===== src/rtl/adc_seg7_display.sv =====
// ADC word to 4-digit multiplexed 7-segment display: sequential double-dabble binary-to-BCD plus digit scan.
// Optional leading-zero blanking is compiled in when the SEG7_LZB_EN macro is defined.
module adc_seg7_display #(
    parameter int CLK_HZ       = 48000000,
    parameter int REFRESH_HZ   = 1000,
    parameter int COMMON_ANODE = 1
) (
    input  logic        CLK_48,
    input  logic        rst_n,
    input  logic [15:0] adc_in,
    output logic [15:0] bcd_out,
    output logic        busy,
    output logic [6:0]  seg,
    output logic        dp,
    output logic [3:0]  an
);

    localparam int DIV = CLK_HZ / (REFRESH_HZ * 4);
    localparam int PW  = (DIV > 1) ? $clog2(DIV) : 1;

    localparam logic [6:0] SEG_OFF = (COMMON_ANODE != 0) ? 7'h7F : 7'h00;
    localparam logic [3:0] AN_OFF  = (COMMON_ANODE != 0) ? 4'hF : 4'h0;
    localparam logic       DP_OFF  = (COMMON_ANODE != 0) ? 1'b1 : 1'b0;

    typedef enum logic [1:0] {IDLE, SHIFT, DONE} state_t;

    state_t          state_q, state_d;
    logic [11:0]     shadow_q, shadow_d;
    logic [27:0]     sr_q, sr_d;
    logic [3:0]      cnt_q, cnt_d;
    logic [15:0]     bcd_q, bcd_d;
    logic            busy_q, busy_d;
    logic [PW-1:0]   presc_q, presc_d;
    logic [1:0]      idx_q, idx_d;
    logic [6:0]      seg_q, seg_d;
    logic [3:0]      an_q, an_d;
    logic            dp_q;

    logic [3:0]      nibble;
    logic            blank;
    logic [6:0]      seg_hi;
    logic [3:0]      an_hi;

    // Bits above the 12-bit conversion range are deliberately dropped.
    logic unused_adc_hi;
    assign unused_adc_hi = ^adc_in[15:12];

    // One double-dabble iteration: correct every BCD nibble >= 5, then shift left.
    function automatic logic [27:0] dabble_step(input logic [27:0] r);
        logic [27:0] adj;
        adj = r;
        for (int i = 0; i < 4; i++) begin
            if (adj[12 + 4*i +: 4] >= 4'd5)
                adj[12 + 4*i +: 4] = adj[12 + 4*i +: 4] + 4'd3;
        end
        return {adj[26:0], 1'b0};
    endfunction

    function automatic logic [6:0] decode(input logic [3:0] n);
        case (n)
            4'd0:    decode = 7'h3F;
            4'd1:    decode = 7'h06;
            4'd2:    decode = 7'h5B;
            4'd3:    decode = 7'h4F;
            4'd4:    decode = 7'h66;
            4'd5:    decode = 7'h6D;
            4'd6:    decode = 7'h7D;
            4'd7:    decode = 7'h07;
            4'd8:    decode = 7'h7F;
            4'd9:    decode = 7'h6F;
            default: decode = 7'h00;
        endcase
    endfunction

    // Conversion FSM.
    always_comb begin
        // NOTE: every signal gets a default first so no path through the case infers a latch.
        state_d  = state_q;
        shadow_d = shadow_q;
        sr_d     = sr_q;
        cnt_d    = cnt_q;
        bcd_d    = bcd_q;
        busy_d   = busy_q;
        case (state_q)
            IDLE: begin
                if (adc_in[11:0] != shadow_q) begin
                    shadow_d = adc_in[11:0];
                    sr_d     = {16'h0000, adc_in[11:0]};
                    cnt_d    = 4'd0;
                    busy_d   = 1'b1;
                    state_d  = SHIFT;
                end
            end
            SHIFT: begin
                sr_d  = dabble_step(sr_q);
                cnt_d = cnt_q + 4'd1;
                if (cnt_q == 4'd11) state_d = DONE;
            end
            DONE: begin
                bcd_d   = sr_q[27:12];
                busy_d  = 1'b0;
                state_d = IDLE;
            end
            default: state_d = IDLE;
        endcase
    end

    // Digit scan; seg and an are computed from the same index so they update on the same edge.
    always_comb begin
        presc_d = presc_q + PW'(1);
        idx_d   = idx_q;
        if (presc_q == PW'(DIV - 1)) begin
            presc_d = '0;
            idx_d   = idx_q + 2'd1;
        end

        nibble = bcd_q[{idx_q, 2'b00} +: 4];
`ifdef SEG7_LZB_EN
        case (idx_q)
            2'd3:    blank = (bcd_q[15:12] == 4'h0);
            2'd2:    blank = (bcd_q[15:8]  == 8'h00);
            2'd1:    blank = (bcd_q[15:4]  == 12'h000);
            default: blank = 1'b0;
        endcase
`else
        blank = 1'b0;
`endif
        seg_hi = blank ? 7'h00 : decode(nibble);
        an_hi  = 4'b0001 << idx_q;
        seg_d  = (COMMON_ANODE != 0) ? ~seg_hi : seg_hi;
        an_d   = (COMMON_ANODE != 0) ? ~an_hi  : an_hi;
    end

    always_ff @(posedge CLK_48 or negedge rst_n) begin
        if (!rst_n) begin
            state_q  <= IDLE;
            shadow_q <= '0;
            sr_q     <= '0;
            cnt_q    <= '0;
            bcd_q    <= '0;
            busy_q   <= 1'b0;
            presc_q  <= '0;
            idx_q    <= '0;
            seg_q    <= SEG_OFF;
            an_q     <= AN_OFF;
            dp_q     <= DP_OFF;
        end else begin
            // NOTE: non-blocking assignments so every register samples pre-edge values.
            state_q  <= state_d;
            shadow_q <= shadow_d;
            sr_q     <= sr_d;
            cnt_q    <= cnt_d;
            bcd_q    <= bcd_d;
            busy_q   <= busy_d;
            presc_q  <= presc_d;
            idx_q    <= idx_d;
            seg_q    <= seg_d;
            an_q     <= an_d;
            dp_q     <= DP_OFF;
        end
    end

    assign bcd_out = bcd_q;
    assign busy    = busy_q;
    assign seg     = seg_q;
    assign an      = an_q;
    assign dp      = dp_q;

endmodule


===== config.mk =====
export PLATFORM = asap7
export DESIGN_NAME = adc_seg7_display
export DESIGN_NICKNAME = d
export VERILOG_FILES = /design/src/rtl/adc_seg7_display.sv
export SDC_FILE = /design/constraint.sdc
export NUM_CORES = 1
export LEC_CHECK = 0
export BUFFER_PORTS_ARGS = -buffer_cell BUFx4_ASAP7_75t_R
export CAP_MARGIN = 20
export CORE_MARGIN = 0.75
export CORE_UTILIZATION = 55
export CORNER = BC
export CTS_BUF_LIST = BUFx8_ASAP7_75t_R
export DETAILED_ROUTE_END_ITERATION = 6
export PLACE_DENSITY = 0.83
export SLEW_MARGIN = 10
export SYNTH_ARGS = -nofsm -noshare
export SYNTH_HDL_FRONTEND = slang
export SYNTH_SLANG_ARGS = --single-unit

===== constraint.sdc =====
# times in ps, capacitances in fF
create_clock -name CLK_48 -period 263 [get_ports CLK_48]
set_input_delay 13.15 -clock CLK_48 [delete_from_list [all_inputs] [get_ports CLK_48]]
set_output_delay 13.15 -clock CLK_48 [all_outputs]
set_load 2 [all_outputs]

## Word-level counts from Yosys, hierarchy flattened

Memories as Yosys holds them, arrays and structs flattened.
Cells that the tools add are included.

| cells by class | value |
|---|---|
| bitwise operators | 2 |
| reductions and logical operators | 7 |
| muxes and demuxes | 14 |
| shifts and indexed selects | 2 |
| add/subtract/negate cells | 7 |
| equal/unequal tests | 7 |
| magnitude comparators | 4 |

Operator list:

| cell | number |
|---|---|
| 28-bit one-hot mux with 2 select lines | 1 |
| 28-bit 2-to-1 mux | 1 |
| 4-bit by 3-bit >= comparator with 1-bit output (second input constant) | 4 |
| 4-bit 2-to-1 mux | 4 |
| 16-bit by 5-bit variable part select with 4-bit output | 1 |
| 14-bit by 1-bit adder with 14-bit output (second input constant) | 1 |
| 14-bit equality test (second input constant) | 1 |
| 14-bit 2-to-1 mux | 1 |
| 4-bit by 2-bit adder with 4-bit output (second input constant) | 3 |
| 12-bit != test | 1 |
| 4-bit one-hot mux with 2 select lines | 1 |
| 2-bit AND reduction | 4 |
| 7-bit NOT | 1 |
| 4-bit by 1-bit adder with 4-bit output (second input constant) | 1 |
| 4-bit equality test (second input constant) | 1 |
| 2-bit 2-to-1 mux | 2 |
| 2-bit != test (second input constant) | 2 |
| 4-bit NOT | 1 |
| 2-bit one-hot mux with 2 select lines | 1 |
| 2-bit nonzero test | 2 |
| 1-bit by 2-bit left shift with 4-bit output (first input constant) | 1 |
| 3-bit by 2-bit adder with 3-bit output (second input constant) | 1 |
| 3-bit 2-to-1 mux | 1 |
| 2-bit by 1-bit adder with 2-bit output (second input constant) | 1 |
| 5 further kinds | 5 |

| storage, ports and cells | value |
|---|---|
| memories kept | 1 |
| bits in read-only memories | 112 |
| bits in registers | 90 |
| input bits | 18 |

Memories:

| name | depth | width | read ports | clocked after Yosys merged registers in | write ports | RTL line | text |
|---|---|---|---|---|---|---|---|
| (name not given) | 16 | 7 | 1 | 0 | 0 | 60 | `case (n)` |

## Logic depth before layout (Yosys ltp)

Gate-level depths: netlist of the first run.

| logic depth | value |
|---|---|
| word-level depth | 3 |
| mapped depth | 7 |

## Worst setup path before layout of the first run

Ideal clock, no wire load.

| timing path | value |
|---|---|
| kind | register -> register |
| from | reg presc_q[0] |
| to | reg presc_q[11] |
| library setup time | 14.6 ps |
| cell stages (with the launch flop) | 7 |
| data arrival time | 187.5 ps |
| path buffers | 1 |
| slack | 60.8 ps |
| clock period less this slack | 202.2 ps |
| cell sequence | DFFASRHQNx1 OR5x1 OR4x1 BUFx6f OR3x1 INVx1 AO21x2 |

| between the ends | value |
|---|---|
| cells in the longest elaborated chain, start to end | 2 |
| elaborated cells between the ends (all ways) | 3 |
| those cells by class | add/sub (1); eq/ne (1); mux (1) |

RTL lines:

| element | RTL line | text |
|---|---|---|
| start: declaration | 33 | `logic [PW-1:0] presc_q, presc_d;` |
| start signal: assignment | 155 | `presc_q <= presc_d;` |
| 14-bit by 1-bit adder with 14-bit output or 14-bit equality test (tied branches) | 110, 112 |  |
| 14-bit 2-to-1 mux * | 112 | `if (presc_q == PW'(DIV - 1)) begin` |
| net presc_d[11] | 33 |  |

The timed path passes the listed nets; every way through them passes the cells marked *.
A chain may end at the register's enable or synchronous reset.

## Worst setup path in the final report of the first run

| timing path | value |
|---|---|
| from | reg shadow_q[11] |
| to | reg sr_q[21] |

| between the ends | value |
|---|---|
| cells in the longest elaborated chain, start to end | 3 |

RTL lines:

| element | RTL line | text |
|---|---|---|
| start: declaration | 28 | `logic [11:0] shadow_q, shadow_d;` |
| start signal: assignment | 150 | `shadow_q <= shadow_d;` |
| 12-bit != test | 86 | `if (adc_in[11:0] != shadow_q) begin` |
| 2-bit != test (no source line) | n/a |  |
| 2-bit AND reduction (no source line) | n/a |  |
| end signal: assignment | 151 | `sr_q <= sr_d;` |
| end: declaration | 29 | `logic [27:0] sr_q, sr_d;` |

Every way passes these cells.

==> results of run 1 <==
-- layer usage --
metal | part of all wire (%) | track usage (%) | vias up
M6 | 0 | 0 | 0
M4 | 11 | 2.95 | 16
M3 | 54 | 19.9 | 297
M1 | - | - | 1791
M2 | 34 | 20.5 | 2674
M7 | 0 | 0 | -
M5 | 1.3 | 1.94 | 0
-- worst max-delay path, delay by kind of cell (launching register included) --
family | cells | cell delay [ps]
xor gates and xnor gates | 1 | 29
DFF | 1 | 47
and+or+nand+nor | 3 | 103
AOI/OAI and AO/OA | 1 | 31
-- power groups by stage --
stage / clock (mW) / sequential (mW) / combinational, mW
floorplan: 0 / 0.883 / 1.01
global placement: 0 / 0.929 / 1.15
detailed placement: 0 / 0.935 / 1.17
CTS: 0.364 / 0.924 / 1.18
global route: 0.379 / 0.937 / 1.23
finish: 0.361 / 0.924 / 1.18
-- final cells by class --
type,count,area [µm²],share of cell area (%)
Timing Repair Buffer,62,5.93,7.22
Tap cell,82,2.39,2.91
Clock buffer,10,1.75,2.13
Sequential cell,90,34.1,41.5
Clock inverter,6,0.394,0.479
Tie cell,91,3.98,4.84
Inverter,81,3.54,4.31
Multi-Input combinational cell,278,30.1,36.6
-- flip-flops by register name (all words and copies together) (netlist names) --
signal	cells
busy	1
state_q	2
idx_q	2
shadow_q	12
presc_q	14
an	4
sr_q	28
seg	7
cnt_q	4
bcd_out	16
-- cells in the final DEF (no fill, tap or decap), drive strengths merged --
cell type,Yosys,final
AOI22,20,20
BUF,30,72
OR2,7,7
XOR2,5,5
OA211,12,12
AO221,1,1
AND4,6,6
OAI22,7,7
INV,81,87
TIEHI,1,91
AND3,18,18
AO33,1,1
DFFASRHQN,90,90
AOI21,1,1
AO21,27,27
NAND2,31,31
NOR2,9,9
OR4,12,12
AND2,12,12
XNOR2,18,18
AO22,2,2
AO32,8,8
OA22,2,2
OR5,3,3
OA21,42,42
NAND3,2,2
OAI21,10,10
AO211,1,1
OR3,21,21
-- stage by stage --
stage                     total power, mW  hold WS [ps]  std cells
after floorplan                      1.89         -12.6        570
after global placement               2.08          36.6        674
after detailed placement             2.11          36.7        674
after CTS                            2.47          2.27        700
after global routing                 2.55          2.24        700
final                                2.46          1.93        700
-- worst paths after layout --
check / startpoint / endpoint / slack (ps) / cells after the start
min in group CLK_48: adc_in[0] / sr_q[0]$_DFFE_PN0P_ / 3 / 3
min reg2reg: shadow_q[2]$_DFFE_PN0P_ / shadow_q[2]$_DFFE_PN0P_ / 41 / 1
max in group asynchronous: rst_n / sr_q[21]$_DFFE_PN0P_ / 187 / 2
min: rst_n / bcd_out[0]$_DFFE_PN0P_ / 2 / 1
max reg2reg: shadow_q[11]$_DFFE_PN0P_ / sr_q[21]$_DFFE_PN0P_ / 36 / 5
max: shadow_q[11]$_DFFE_PN0P_ / sr_q[21]$_DFFE_PN0P_ / 36 / 5
-- cells in the mapped netlist (all sizes together) --
| master | number |
|---|---|
| AND2 | 12 |
| AND3 | 18 |
| AND4 | 6 |
| AO21 | 27 |
| AO211 | 1 |
| AO22 | 2 |
| AO221 | 1 |
| AO32 | 8 |
| AO33 | 1 |
| AOI21 | 1 |
| AOI22 | 20 |
| BUF | 30 |
| DFFASRHQN | 90 |
| INV | 81 |
| NAND2 | 31 |
| NAND3 | 2 |
| NOR2 | 9 |
| OA21 | 42 |
| OA211 | 12 |
| OA22 | 2 |
| OAI21 | 10 |
| OAI22 | 7 |
| OR2 | 7 |
| OR3 | 21 |
| OR4 | 12 |
| OR5 | 3 |
| TIEHI | 1 |
| XNOR2 | 18 |
| XOR2 | 5 |
-- cells by family (layout without fill, tap and decap cells) --
family / Yosys count / count (layout) / share of synthesized area [%]
AO/OA/AOI/OAI: 134 / 134 / 21.8
AND/OR/NAND/NOR: 121 / 121 / 15.8
buffers and inverters: 111 / 159 / 8.43
flip-flops: 90 / 90 / 48.6
XOR/XNOR: 23 / 23 / 5.26
other: 1 / 91 / 0.0623
==> flow_summary_export.csv, run 1 <==
group,metric,value,unit
critical_path,crit_path_frequent_cell,"OR4x1",
critical_path,critical_path_required,290,ps
clock_tree,postCtsSetupBuffers,0,
drt,wl_m2,398,µm
floorplanning,coreArea,125,µm²
drt,drt_iter0_drc,71,
floorplanning,ios,47,
power_and_ir_drop,p_per_area,30000,nW/µm²
layout,num_antenna_cells,0,
sta,timing.setup.tns,0,ps
sta,skew,2.91,ps
power_and_ir_drop,p_switching,0.891,mW
power_and_ir_drop,ir_drop,15.9,mV
floorplanning,initial_core_util,56.2,%
yosys,synth.largest_area_cell,"DFFASRHQNx1",
drt,routedWlPerCell,1.67,µm
status,status,"completed",
yosys,syn_area,70.2,µm²
clock_tree,post_cts_resized,0,
place,place_area,79.3,µm²
layout,drive_above_1_share,29.3,%
sta,rsz0062_at_grt,"no",
sta,setup_viol,0,
job,drv_cap,0,
critical_path,slowest_delay,47,ps
place,dpl_worst_slack,42.5,ps
critical_path,start_kind,"flop",
sta,slew_headroom,54.2,%
critical_path,cp.arrival,254,ps
yosys,netlist_top_cells_area,"DFFASRHQNx1 49%, OA21x2 6.1%, INVx1 5.0%",
critical_path,crit_slowest_cell,"DFFASRHQNx1",
yosys,avgSynthCellArea,0.146,µm²
yosys,yosysSeqAreaShare,48.6,%
place,gp_congestion,0.577,
yosys,ys_seq_elements,90,
sta,fmax,4.40,GHz
drt,wl_m4,130,µm
sta,tightest_slew,147,ps
clock_tree,clockBufferDepth,2,
power_and_ir_drop,p_leak,40.0,nW
floorplanning,die_area,164,µm²
clock_tree,numCtsBuffers,9,
yosys,synth.distinct_cells,33,
critical_path,cp_cell_sequence,"XNOR2x2 > OR4x1 > OR4x1 > NAND2x1 > AO32x1",
global_routing,grt_usage,9.26,%
clock_tree,ctsHoldBuffers,10,
global_routing,grt_pass1_wl,2000,µm
critical_path,worstPathMaxFanout,14,
global_routing,grt_max_degree,77,
global_routing,overflow,0,
critical_path,path_class,"flop to flop",
clock_tree,cts_tree,"built",
sta,worst_slack,35.7,ps
sta,hold_viol_final,0,
drt,avgViaCountPerCell,6.83,
floorplanning,die_w,12.8,µm
floorplanning,chipHeight,12.8,µm
layout,area_delta_synth_final,17.1,%
global_routing,grt_pass1_vias,4529,
yosys,synth_top_area_share,48.6,%
power_and_ir_drop,internal_power,1.57,mW
power_and_ir_drop,power.share.sequential,37.5,%
drt,drc,0,
layout,final_cell_area,82.2,µm²
clock_tree,h-tree-depth,3,
power_and_ir_drop,switching_share,36.2,%
clock_tree,path_clk_slew,14,ps
clock_tree,cts.sinks,90,
place,hpwlAfterDp,844,µm
layout,finish.utilization,65.8,%
power_and_ir_drop,comb_power_share,47.8,%
power_and_ir_drop,p_clk_share,14.7,%
floorplanning,rows,41,
drt,vias,4778,
yosys,yosysWarnings,1,
sta,maxSlewViolCount,0,
drt,wl,1170,µm
drt,wl_m3,627,µm
clock_tree,clk_latency,42,ps
layout,final_nets,631,
clock_tree,clockRootBuffer,"BUFx8",
yosys,syn_inst,480,
sta,finalCritPeriodShare,86.4,%
min_path,hp-class,"primary input to asynchronous set/reset pin",
drt,antenna_left,0,
drt,drt_first_pass_iters,3,
sta,post-route-min-period,227,ps
layout,fillCellCount,588,
critical_path,end_kind,"flop",
place,io_buffers,41,
No activity file was read; power rests on OpenSTA's default activity.
==> run 2: changes to the inputs <==
- CORE_MARGIN: 0.75 -> default
==> flow_summary_export.csv, run 2 (same netlist as run 1, synthesis figures left out) <==
group,metric,value,unit
place,gp_congestion,0.557,
critical_path,start_kind,"flop",
critical_path,slowest_delay,47,ps
sta,timing.setup.tns,0,ps
drt,drc,0,
floorplanning,rows,41,
layout,final_common_cell,"TIEHIx1",
power_and_ir_drop,finalPower,2.47,mW
drt,drt_iter0_drc,112,
status,violations,"negative hold slack",
critical_path,crit_path_frequent_cell,"OR4x1",
power_and_ir_drop,p_leak,39.9,nW
power_and_ir_drop,p_switching,0.887,mW
global_routing,overflow,0,
drt,routedWlPerCell,1.74,µm
floorplanning,chipHeight,13.3,µm
floorplanning,initial_core_util,56.4,%
critical_path,worstPathMaxFanout,14,
critical_path,path_class,"flop to flop",
critical_path,critical_path_required,290,ps
layout,fillCellCount,619,
critical_path,crit_slowest_cell,"DFFASRHQNx1",
clock_tree,post_cts_resized,0,
layout,largest_reg_flops,28,
floorplanning,die_area,177,µm²
drt,drt_first_pass_iters,4,
drt,top_layer,"M5",
power_and_ir_drop,ir_drop,13.6,mV
power_and_ir_drop,p_clk_share,14.9,%
sta,hold_ws,-4.74,ps
critical_path,cp_num_buf_inv,0,
drt,antenna_left,0,
drt,wl_m2,410,µm
drt,wl_m4,119,µm
layout,area_delta_synth_final,17.1,%
clock_tree,h-tree-depth,3,
floorplanning,coreArea,124,µm²
clock_tree,ctsHoldBuffers,10,
critical_path,timing.rr.end,"sr_q[21]$_DFFE_PN0P_",
status,status,"complete, but fails checks",
sta,rsz0062_at_grt,"no",
power_and_ir_drop,internal_power,1.58,mW
drt,vias,4723,
clock_tree,path_clk_slew,14,ps
layout,top_register,"sr_q",
clock_tree,clockRootBuffer,"BUFx8",
clock_tree,numCtsBuffers,9,
global_routing,grt_pass1_vias,4489,
sta,maxSlewViolCount,0,
critical_path,reg2reg_setup_slack,36,ps
power_and_ir_drop,p_per_area,30100,nW/µm²
critical_path,crit_family,"simple AND/OR/NAND/NOR gates",
drt,wl,1220,µm
place,hpwlAfterDp,866,µm
sta,post-route-min-period,227,ps
sta,slew_headroom,47.0,%
clock_tree,clockBufferDepth,2,
sta,setup_viol,0,
place,io_buffers,41,
layout,drive_above_1_share,29.0,%
critical_path,reg2reg_from,"shadow_q[11]$_DFFE_PN0P_",
global_routing,grt_pass1_wl,2050,µm
sta,finalCritPeriodShare,86.4,%
sta,hold_viol_final,14,
critical_path,cp_num_cells,5,
layout,final_nets,631,
clock_tree,postCtsSetupBuffers,0,
sta,fmax,4.40,GHz
power_and_ir_drop,power.share.sequential,37.5,%
power_and_ir_drop,switching_share,35.9,%
clock_tree,cts.sinks,90,
sta,tightest_slew,170,ps
drt,avgViaCountPerCell,6.75,
floorplanning,ios,47,
critical_path,cp_cell_sequence,"XNOR2x2 > OR4x1 > OR4x1 > NAND2x1 > AO32x1",
layout,num_antenna_cells,0,
sta,skew,2.72,ps
critical_path,cp.arrival,254,ps
global_routing,grt_max_degree,74,
layout,layout_common_cells,"91 x TIEHIx1, 90 x DFFASRHQNx1, 84 x INVx1, 42 x OA21x2, 41 x BUFx4",
min_path,hp-class,"primary input to asynchronous set/reset pin",
clock_tree,cts_tree,"built",
global_routing,grt_usage,8.80,%
job,drv_cap,0,
floorplanning,die_w,13.3,µm
critical_path,end_kind,"flop",
power_and_ir_drop,comb_power_share,47.7,%
drt,wl_m3,659,µm
clock_tree,clk_latency,42,ps
critical_path,reg2regPathDepth,5,
run 2: changes by cell type in the layout (fill, tap and decap cells not counted):
cell,delta
BUFx6f,-1
INVx5,-1
INVx1,+2
BUFx8,+1
BUFx3,+1
INVx2,-2
run 2: worst max-delay path by stage:
stage / start / to / slack (ps)
6_report: shadow_q[11]$_DFFE_PN0P_ / sr_q[21]$_DFFE_PN0P_ / 36
5_1_grt: shadow_q[10]$_DFFE_PN0P_ / sr_q[26]$_DFFE_PN0P_ / 31
4_1_cts: shadow_q[10]$_DFFE_PN0P_ / sr_q[26]$_DFFE_PN0P_ / 39
3_5_place_dp: shadow_q[10]$_DFFE_PN0P_ / sr_q[26]$_DFFE_PN0P_ / 41
3_3_place_gp: shadow_q[2]$_DFFE_PN0P_ / sr_q[26]$_DFFE_PN0P_ / 44
2_1_floorplan: presc_q[0]$_DFF_PN0_ / presc_q[11]$_DFF_PN0_ / 61
run 2: metal layers:
layer	vias up	track usage, %
M4	26	2.91
M2	2650	18.1
M5	0	2.60
M6	0	0
M3	256	19.4
M7	-	0
M1	1791	-
run 2: area by class of cell:
cell class | count | area, µm² | share of cell area, %
inverter | 81 | 3.54 | 4.31
tap | 82 | 2.39 | 2.91
multi-input combinational | 278 | 30.1 | 36.6
clock buffer | 11 | 1.92 | 2.34
sequential | 90 | 34.1 | 41.5
timing repair buffer | 62 | 5.88 | 7.15
tie | 91 | 3.98 | 4.84
clock inverter | 5 | 0.262 | 0.319
run 2: through the flow:
stage,util [%],cells,worst slack (ps),instance area [µm²]
finish,66.1,700,35.8,82.2
global route,66.1,700,30.8,82.2
CTS,66.1,700,38.5,82.2
detailed placement,63.8,674,40.6,79.3
global placement,63.8,674,43.6,79.3
floorplan,-,570,60.8,74.1
run 2: power by group through the flow:
stage	Clock (mW)	Sequential, mW	Combinational (mW)
2_1_floorplan	0	0.883	1.01
3_3_place_gp	0	0.929	1.15
3_5_place_dp	0	0.936	1.17
4_1_cts	0.371	0.926	1.18
5_1_grt	0.386	0.939	1.23
6_report	0.368	0.926	1.18
==> run 3: changes to the inputs <==
- CORE_MARGIN: default -> 1.5
==> flow_summary_export.csv, run 3 (same netlist as run 1, synthesis figures left out) <==
group,metric,value,unit
clock_tree,ctsHoldBuffers,10,
clock_tree,postCtsSetupBuffers,0,
clock_tree,path_clk_slew,14,ps
sta,maxSlewViolCount,0,
critical_path,crit_slowest_cell,"DFFASRHQNx1",
layout,top_register,"sr_q",
drt,wl_m3,654,µm
drt,drc,0,
min_path,min_path_cells,3,
layout,drive_above_1_share,29.4,%
place,io_buffers,41,
sta,rsz0062_at_grt,"no",
drt,wl_m2,417,µm
status,status,"completed",
critical_path,end_kind,"flop",
clock_tree,clockBufferDepth,2,
layout,final_common_cell,"TIEHIx1",
drt,vias,4741,
floorplanning,ios,47,
global_routing,grt_max_degree,75,
layout,num_antenna_cells,0,
clock_tree,cts.sinks,90,
critical_path,critical_path_required,290,ps
drt,drt_iter0_drc,121,
place,gp_congestion,0.547,
sta,setup_viol,0,
clock_tree,clockRootBuffer,"BUFx8",
floorplanning,die_area,204,µm²
critical_path,worstPathMaxFanout,14,
sta,post-route-min-period,232,ps
layout,area_delta_synth_final,17.2,%
power_and_ir_drop,p_leak,40.0,nW
critical_path,path_class,"flop to flop",
clock_tree,post_cts_resized,0,
sta,slew_headroom,53.7,%
global_routing,overflow,0,
global_routing,grt_pass1_vias,4425,
clock_tree,numCtsBuffers,9,
power_and_ir_drop,p_per_area,30100,nW/µm²
critical_path,slowest_delay,48,ps
min_path,hp-class,"primary input to flop",
global_routing,grt_pass1_wl,2040,µm
job,drv_cap,0,
layout,layout_common_cells,"91 x TIEHIx1, 90 x DFFASRHQNx1, 81 x INVx1, 42 x OA21x2, 41 x BUFx4",
critical_path,reg2regPathDepth,5,
floorplanning,die_w,14.3,µm
floorplanning,coreArea,124,µm²
layout,largest_reg_flops,28,
sta,finalCritPeriodShare,88.2,%
floorplanning,chipHeight,14.3,µm
drt,routedWlPerCell,1.74,µm
sta,tightest_slew,148,ps
drt,antenna_left,0,
drt,avgViaCountPerCell,6.77,
clock_tree,clk_latency,41,ps
power_and_ir_drop,ir_drop,15.5,mV
global_routing,grt_usage,7.37,%
sta,hold_viol_final,0,
critical_path,start_kind,"flop",
drt,drt_first_pass_iters,4,
sta,fmax,4.31,GHz
layout,finish.utilization,66.2,%
sta,hold_ws,1.87,ps
floorplanning,initial_core_util,56.4,%
sta,skew,2.43,ps
drt,wl,1220,µm
critical_path,cp_cell_sequence,"XNOR2x2 > OR4x1 > OR4x1 > NAND2x1 > AO32x1",
sta,timing.setup.tns,0,ps
drt,wl_m4,116,µm
place,hpwlAfterDp,878,µm
layout,final_nets,631,
critical_path,crit_path_frequent_cell,"OR4x1",
clock_tree,h-tree-depth,3,
clock_tree,cts_tree,"built",
floorplanning,rows,41,
critical_path,cp.arrival,259,ps
==> run 3: cell types whose count changed in the layout (fill, tap and decap cells not counted) <==
cell	delta
INVx2	+2
INVx1	-3
INVx4	+1
==> run 3: area by class of cell <==
class | count | area [µm²]
flip-flops and latches | 90 | 34.1
clock inverters | 5 | 0.335
inverters | 81 | 3.54
repair buffers | 62 | 5.88
clock buffers | 11 | 1.92
tie cells | 91 | 3.98
well taps | 82 | 2.39
fillers | 611 | 42.1
multi-input cells | 278 | 30.1
==> run 3: worst max-delay path, delay by kind of cell, from the launching register on <==
kind	cells	cell delay, ps
AND/OR/NAND/NOR	3	107
XOR/XNOR	1	29
flip-flops	1	48
AO/OA/AOI/OAI	1	31
==> run 3: where the power goes <==
group	switching [mW]	internal, mW	leakage, nW
combinational	0.515	0.659	27.9
sequential	0.195	0.731	10.2
clock	0.180	0.196	1.89
==> run 3: layer usage <==
metal	up-vias	part of all wire (%)	GRT usage (%)
M1	1791	-	-
M2	2624	34	15.6
M3	294	54	15.9
M4	32	9.5	2.05
M5	0	2.2	2.20
M6	0	0	0
M7	-	0	0
==> run 3: path summary, 6_finish.rpt <==
| check | startpoint | to | slack (ps) |
|---|---|---|---|
| min reg2reg | shadow_q[10]$_DFFE_PN0P_ | shadow_q[10]$_DFFE_PN0P_ | 41 |
| max | shadow_q[11]$_DFFE_PN0P_ | sr_q[17]$_DFFE_PN0P_ | 31 |
| max in group asynchronous | rst_n | sr_q[1]$_DFFE_PN0P_ | 187 |
| min in group asynchronous | rst_n | bcd_out[7]$_DFFE_PN0P_ | 2 |
| min | adc_in[0] | sr_q[0]$_DFFE_PN0P_ | 2 |
| max reg2reg | shadow_q[11]$_DFFE_PN0P_ | sr_q[17]$_DFFE_PN0P_ | 31 |
==> run 3: through the flow <==
step	std cells	total power [mW]	area, µm²	setup slack, ps
after floorplan	570	1.89	74.1	60.8
after global placement	674	2.08	79.3	40.5
after detailed placement	674	2.11	79.3	38.5
final	700	2.48	82.3	31.2
after CTS	700	2.48	82.3	35.8
after global routing	700	2.56	82.3	27.1
